<file path="src/rtl/instruction_fetch.sv">
// Instruction fetch front end: holds the PC, requests instruction words from
// memory over a req/ack handshake, and hands each word to decode through a
// valid/ready instruction register. Branch redirects replace the PC and
// discard any instruction that is in flight or waiting to be consumed.
module instruction_fetch #(
    parameter int ADDR_W = 16,
    parameter int DATA_W = 16
) (
    input  logic              clk,
    input  logic              reset,
    output logic              imem_req,
    output logic [ADDR_W-1:0] imem_addr,
    input  logic              imem_ack,
    input  logic [DATA_W-1:0] imem_rdata,
    output logic [DATA_W-1:0] op,
    output logic [ADDR_W-1:0] op_pc,
    output logic              op_valid,
    input  logic              op_ready,
    input  logic              redirect,
    input  logic [ADDR_W-1:0] redirect_pc
);

    localparam logic [1:0] IDLE = 2'd0;
    localparam logic [1:0] REQ  = 2'd1;
    localparam logic [1:0] HOLD = 2'd2;

    localparam logic [ADDR_W-1:0] PC_STEP = 1;

    logic [1:0]        state;
    logic [ADDR_W-1:0] pc;
    logic              squash;

    // A request is outstanding for exactly as long as we sit in REQ.
    assign imem_req = (state == REQ);

    // Fetch sequencing: reset, then redirect, then the normal IDLE/REQ/HOLD
    // flow. imem_addr is reloaded only when a new request starts, so it stays
    // at the old PC while a squashed request is still waiting for its ack.
    always_ff @(posedge clk) begin
        if (reset) begin
            state     <= IDLE;
            pc        <= '0;
            op        <= '0;
            op_pc     <= '0;
            op_valid  <= 1'b0;
            imem_addr <= '0;
            squash    <= 1'b0;
        end else if (redirect) begin
            pc       <= redirect_pc;
            op_valid <= 1'b0;
            state    <= REQ;
            if (state == REQ && !imem_ack) begin
                squash <= 1'b1;
            end else begin
                squash    <= 1'b0;
                imem_addr <= redirect_pc;
            end
        end else begin
            case (state)
                IDLE: begin
                    state     <= REQ;
                    imem_addr <= pc;
                end
                REQ: begin
                    if (imem_ack) begin
                        if (squash) begin
                            squash    <= 1'b0;
                            imem_addr <= pc;
                        end else begin
                            op       <= imem_rdata;
                            op_pc    <= pc;
                            pc       <= pc + PC_STEP;
                            op_valid <= 1'b1;
                            state    <= HOLD;
                        end
                    end
                end
                HOLD: begin
                    if (op_ready) begin
                        op_valid  <= 1'b0;
                        state     <= REQ;
                        imem_addr <= pc;
                    end
                end
                default: begin
                    state <= IDLE;
                end
            endcase
        end
    end

endmodule

</file>
<file path="config.mk">
export PLATFORM = ihp-sg13g2
export DESIGN_NAME = instruction_fetch
export DESIGN_NICKNAME = d
export VERILOG_FILES = /design/src/rtl/instruction_fetch.sv
export SDC_FILE = /design/constraint.sdc
export NUM_CORES = 1
export LEC_CHECK = 0
export ABC_AREA = 1
export BUFFER_PORTS_ARGS = -buffer_cell sg13g2_buf_2
export CAP_MARGIN = 30
export CORE_UTILIZATION = 50
export CTS_BUF_LIST = sg13g2_buf_4
export DETAILED_ROUTE_END_ITERATION = 8
export GPL_ROUTABILITY_DRIVEN = 0
export GPL_TIMING_DRIVEN = 0
export HOLD_SLACK_MARGIN = 0.1
export MAX_ROUTING_LAYER = Metal4
export PLACE_DENSITY = 0.88
export SYNTH_ARGS = -nofsm -noshare
export SYNTH_HDL_FRONTEND = slang
export SYNTH_SLANG_ARGS = --single-unit
</file>
<file path="constraint.sdc">
create_clock -name clk -period 1.85 [get_ports clk]
set_input_delay 0.0925 -clock clk [delete_from_list [all_inputs] [get_ports clk]]
set_output_delay 0.0925 -clock clk [all_outputs]
set_load 0.005 [all_outputs]
</file>
==> flow_summary.toml, run 1 <==
[clocking]
cts_buffers = 17
clk_path_buf_depth = 2
cts_tree = "done"
clock_sinks = 68
h-tree-depth = 4
clockRootBuffer = "buf_4"
clk_latency_ns = 0.29
path_clk_slew_ns = 0.04

[global_route]
grt-ovfl-total = 0
antenna_found_initial = 0
grt_max_degree = 17
track_usage_pct = 13.80
grt_pass1_wl_mm = 23.57
grt_pass1_vias = 3597

[floorplanning]
rows = 28
die_x_um = 144.3
initial_core_util_pct = 51.83
taps = 0
ios = 87
die_h_um = 144.3
coreArea_um2 = 11530
dieArea_um2 = 20830

[placed_design]
dp_slack_ns = 0.09230
port_buffers = 84
hpwl_mm = 11.39

[worst_setup_path]
worst_path_max_delay_cell = "dfrbpq_1"
crit_top_cell = "inv_1"
cpLargestDelayFamily = "buffers and inverters"
r2r_setup_slack_ns = 0.16
crit_buf_inv = 7
slowest_delay_ns = 0.20
cp_max_fo = 8
worst_ep_arrival_time_ns = 1.85
crit_chain = "inv_1 -> nor2_1 -> nand2_1 -> nor2_1 -> inv_1 -> nor2_2 -> inv_1 -> buf_2 -> buf_1 -> buf_2 -> buf_1 -> a21oi_1"
required_ns = 2.01
critical_path.endpoint_type = "flop"
cp-start-kind = "flop"
crit_type = "flop to flop"

[power_and_ir_drop]
peakVddDrop_mv = 6.762
switching_power_mw = 0.6023
power.leakage_nw = 255.9
p_clk_share_pct = 22.5
intPower_mw = 2.611
swShare_pct = 18.74
power_frac_seq_pct = 66.6
finalPower_mw = 3.213
combPwrFrac_pct = 10.9
p_per_area_nw_per_um2 = 388.9

[detailed_routing]
vias_per_cell = 5.393
drc = 0
vias = 3419
drt_pass1_iterations = 4
drt_iter0_markers = 263
routed_wl_mm = 14.77
wl_per_cell_um = 23.30
ant_nets = 0

[outcome]
status = "finished with violations"
violations = "max-fanout violations"

[synthesis]
yosys.area.top_type = "dfrbpq_1"
synth_seq_cells = 68
yosysMostFrequentCell = "a21oi_1"
post-synth-top-area-fraction_pct = 55.74
synthCells = 397
synth_area_um2 = 5977
synth.distinct_cells = 22
muxShareOfSynthArea_pct = 0
ys.flop_type = "dfrbpq_1"
synth_warnings = 1
synth_area_per_cell_um2 = 15.05
netlist_top_cells_count = "70 x a21oi_1, 69 x inv_1, 68 x dfrbpq_1, 64 x o21ai_1, 35 x nand2_1"
synth_comb_area_leader = "compound AO/OA/AOI/OAI gates"
synth_compound_area_share_pct = 22.40
yosysSeqAreaShare_pct = 55.74
ys_top_cells_by_area = "dfrbpq_1 56%, a21oi_1 11%, o21ai_1 9.7%, inv_1 6.3%, nand2_1 4.3%"
synthXorXnorAreaFrac_pct = 0
synth-simple-area-share_pct = 12.48

[timing]
layout_worst_path_cycle_share_pct = 91.49
grt_setup_unrepaired = "false"
drv_slew = 0
layout_setup_ws_ns = 0.1575
max_clock_freq_ghz = 0.5908
drv_fanout = 1
period_needed_ns = 1.692
relSlewSlack_pct = 91.48
tightest_slew_ns = 0.2137
whs_ns = 0.1224
fin_setup_tns_ns = 0
hold_viol = 0
setup_viol = 0
fin_skew_ns = 0.009901

[finish]
fill_cells = 535
n_antenna_cell = 0
area_growth_pct = 38.25
drive_gt1_share_pct = 18.14
nNetsFinal = 661

[hold_path]
min_path_type = "primary input to flop"

[run]
maxCapViolCount = 0
==> cell families (layout without fill, tap and decap cells) <==
group | count (synthesis) | count (layout)
other | 1 | 68
AND/OR/NAND/NOR | 91 | 91
buffers and inverters | 92 | 262
AO/OA/AOI/OAI | 145 | 145
flip-flops | 68 | 68
==> per-stage QoR <==
stage,cells,utilization (%),instance area (um2)
detailed placement,571,64.10,7392
finish,634,71.65,8263
CTS,633,71.48,8243
global route,634,71.65,8263
floorplan,464,-,6463
global placement,548,62.65,7225
==> power groups by stage <==
stage	Clock [mW]	Sequential, mW	Combinational (mW)
floorplan	0	2.16	0.155
global placement	0	2.16	0.276
detailed placement	0	2.16	0.301
CTS	0.733	2.14	0.345
global route	0.802	2.14	0.392
finish	0.722	2.14	0.352
==> area by class of cell <==
class	instances	area (um2)	share of cell area, %
clock buffers	17	246.8	2.986
tie cells	68	493.5	5.973
clock inverters	12	65.32	0.7905
repair buffers	141	1484	17.96
multi-input cells	236	2088	25.27
flip-flops and latches	68	3331	40.32
plain buffers	23	177.8	2.152
inverters	69	375.6	4.545
==> metal layers <==
| metal | vias to the layer above | part of all wire [%] | wire (um) | track usage [%] |
|---|---|---|---|---|
| Metal3 | 159 | 42 | 6207 | 14.20 |
| Metal4 | 0 | 7.0 | 1036 | 1.052 |
| Metal2 | 1500 | 51 | 7530 | 26.01 |
| Metal5 | - | 0 | 0 | - |
| Metal1 | 1760 | - | - | - |
==> final timing paths <==
| kind | start | endpoint | depth (start not counted) |
|---|---|---|---|
| setup / recovery | state[0]$_SDFFE_PP0P_ | op_pc[13]$_SDFFE_PP0P_ | 12 |
| hold / removal | redirect_pc[2] | imem_addr[2]$_SDFFE_PP0P_ | 3 |
| setup reg to reg | state[0]$_SDFFE_PP0P_ | op_pc[13]$_SDFFE_PP0P_ | 12 |
| hold reg to reg | op_pc[1]$_SDFFE_PP0P_ | op_pc[1]$_SDFFE_PP0P_ | 2 |
==> worst reg2reg max path, stage delays in order (launching register included) <==
cell	delay [ns]
dfrbpq_1	0.20
inv_1	0.06
nor2_1	0.09
nand2_1	0.09
nor2_1	0.15
inv_1	0.15
nor2_2	0.11
inv_1	0.07
buf_2	0.10
buf_1	0.16
buf_2	0.13
buf_1	0.15
a21oi_1	0.11
==> flip-flops by register name (all words and copies together) (netlist names) <==
name,cells
imem_addr,16
op,16
op_pc,16
pc,16
state,2
op_valid,1
squash,1
==> placed cells by master, fill, tap and decap left out, types with 5 or more instances in the layout <==
master         instances
nor2_1                25
nand3_1               10
dlygate4sd3_1         33
buf_2                 91
buf_1                 39
o21ai_1               64
tiehi                 68
a22oi_1               10
dfrbpq_1              68
a21oi_1               70
nand2_1               35
inv_1                 81
buf_4                 18
nor3_1                 5
==> what timing repair did <==
item | in CTS | in global routing
hold buffers | 33 | 0
endpoints found under the hold margin | 37 | 0
gates resized for setup | 0 | 2
endpoints found under the setup margin | 0 | 18
setup buffers | 0 | 1
(Power assumes the default switching activity.)
==> run 2: changes to the inputs <==
--- a/config.mk
+++ b/config.mk
@@ -8,14 +8,14 @@
 export ABC_AREA = 1
 export BUFFER_PORTS_ARGS = -buffer_cell sg13g2_buf_2
 export CAP_MARGIN = 30
-export CORE_UTILIZATION = 50
+export CORE_UTILIZATION = 40
 export CTS_BUF_LIST = sg13g2_buf_4
 export DETAILED_ROUTE_END_ITERATION = 8
 export GPL_ROUTABILITY_DRIVEN = 0
 export GPL_TIMING_DRIVEN = 0
 export HOLD_SLACK_MARGIN = 0.1
 export MAX_ROUTING_LAYER = Metal4
-export PLACE_DENSITY = 0.88
+export PLACE_DENSITY = 0.74
 export SYNTH_ARGS = -nofsm -noshare
 export SYNTH_HDL_FRONTEND = slang
 export SYNTH_SLANG_ARGS = --single-unit
==> flow_summary.toml, run 2 (synthesis results as in run 1) <==
[worst_setup_path]
r2r-start = "pc[1]$_SDFFE_PP0P_"
crit_type = "flop to flop"
crit_chain = "nand2_2 -> nor2_2 -> nand4_1 -> nor3_2 -> nand4_1 -> nor3_2 -> nand2_1 -> nand2_1 -> nand3_1 -> a21oi_1"
r2r_setup_slack_ns = 0.20
worstSetupEndpoint = "pc[15]$_SDFFE_PP0P_"
slowest_delay_ns = 0.29
crit_path_start = "pc[1]$_SDFFE_PP0P_"
required_ns = 2.00
worst_path_max_delay_cell = "nand4_1"
critical_path.endpoint_type = "flop"
reg2reg_to = "pc[15]$_SDFFE_PP0P_"
reg2regPathDepth = 10
cp_max_fo = 4
worst_ep_arrival_time_ns = 1.81
cp-start-kind = "flop"

[detailed_routing]
vias_per_cell = 5.236
vias = 3304
drt_iter0_markers = 174
drc = 0
wl_per_cell_um = 23.26
routed_wl_mm = 14.67
ant_nets = 0
drt_pass1_iterations = 4

[timing]
fin_skew_ns = 0.004878
drv_fanout = 1
relSlewSlack_pct = 88.52
period_needed_ns = 1.654
hold_viol = 0
drv_slew = 0
setup_viol = 0
fin_setup_tns_ns = 0
max_clock_freq_ghz = 0.6045
grt_setup_unrepaired = "false"
whs_ns = 0.1204
layout_setup_ws_ns = 0.1958
tightest_slew_ns = 0.2878
layout_worst_path_cycle_share_pct = 89.41

[finish]
drive_gt1_share_pct = 18.23
area_growth_pct = 37.52
fill_cells = 832
final_common_cell = "buf_2"
multi_input_area_um2 = 2092
nNetsFinal = 658
final_cell_area_um2 = 8219
final_cell_mix = "91 x buf_2, 81 x inv_1, 70 x a21oi_1"
regArea_um2 = 3331
n_antenna_cell = 0

[power_and_ir_drop]
swShare_pct = 18.37
finalPower_mw = 3.196
switching_power_mw = 0.5873
power_frac_seq_pct = 66.9
intPower_mw = 2.609
p_per_area_nw_per_um2 = 388.9
combPwrFrac_pct = 10.9
power.leakage_nw = 414.7
p_clk_share_pct = 22.2
peakVddDrop_mv = 5.425

[clocking]
path_clk_slew_ns = 0.04
cts_buffers = 17
clockRootBuffer = "buf_4"
clk_latency_ns = 0.28
clk_path_buf_depth = 2
h-tree-depth = 4
cts_tree = "done"
clock_sinks = 68
post-cts-setup-buffers = 0

[floorplanning]
initial_core_util_pct = 41.83
die_x_um = 157.2
coreArea_um2 = 14290
rows = 31
ios = 87
taps = 0
dieArea_um2 = 24720
die_h_um = 157.2

[hold_path]
min_path_type = "primary input to flop"

[global_route]
antenna_found_initial = 0
track_usage_pct = 11.42
grt_max_degree = 17
grt_pass1_wl_mm = 22.86
grt-ovfl-total = 0
grt_pass1_vias = 3505

[placed_design]
post_dp_cell_area_um2 = 7392
hpwl_mm = 11.53
port_buffers = 84
dp_slack_ns = 0.06114

[outcome]
violations = "max-fanout violations"
status = "finished with violations"

[run]
maxCapViolCount = 0
## run 2: critical path, delay by kind of cell (launching register included)
kind,cells,cell delay [ns]
AND/OR/NAND/NOR,9,1.22
flip-flops,1,0.23
AO/OA/AOI/OAI,1,0.08
## run 2: per-layer routing
metal	global-route usage (%)	routed length, um	vias to the layer above
Metal1	-	-	1747
Metal2	20.90	7663	1441
Metal3	12.79	6265	116
Metal4	0.1837	745	0
Metal5	-	0	-
## run 2: worst min-delay path by stage
stage                               start                          to  slack (ns)  depth (start not counted)
after floorplan            imem_rdata[14]         op[14]$_SDFFE_PP0P_        0.19                          2
final                     redirect_pc[14]  imem_addr[14]$_SDFFE_PP0P_        0.12                          4
after global placement      imem_rdata[4]          op[4]$_SDFFE_PP0P_        0.26                          3
after CTS                  redirect_pc[2]   imem_addr[2]$_SDFFE_PP0P_        0.10                          3
after global routing      redirect_pc[13]         pc[13]$_SDFFE_PP0P_        0.12                          5
after detailed placement   imem_rdata[14]         op[14]$_SDFFE_PP0P_        0.26                          3
## run 2: power groups by stage
stage               Sequential, mW  Clock [mW]  Combinational [mW]
floorplan                     2.16           0               0.155
global placement              2.16           0               0.280
detailed placement            2.16           0               0.304
CTS                           2.14       0.733               0.344
global route                  2.14       0.805               0.392
finish                        2.14       0.710               0.348
## run 2: area by class of cell
type / instances / area share (%)
Tie cell: 68 / 6.004
Sequential cell: 68 / 40.53
Timing Repair Buffer: 138 / 17.48
Buffer: 23 / 2.163
Clock inverter: 12 / 0.7947
Clock buffer: 17 / 3.002
Inverter: 69 / 4.570
Multi-Input combinational cell: 236 / 25.45
## run 2: timing repair
action                                  in CTS  in global routing
resized for setup                            0                  3
hold buffers                                30                  1
endpoints found under the setup margin       0                 22
hold endpoints to repair                    34                  1
## run 2: stage by stage
step           util, %  instances
2_1_floorplan        -        464
3_3_place_gp     50.57        548
3_5_place_dp     51.74        571
4_1_cts          57.35        630
5_1_grt          57.53        631
6_report         57.53        631
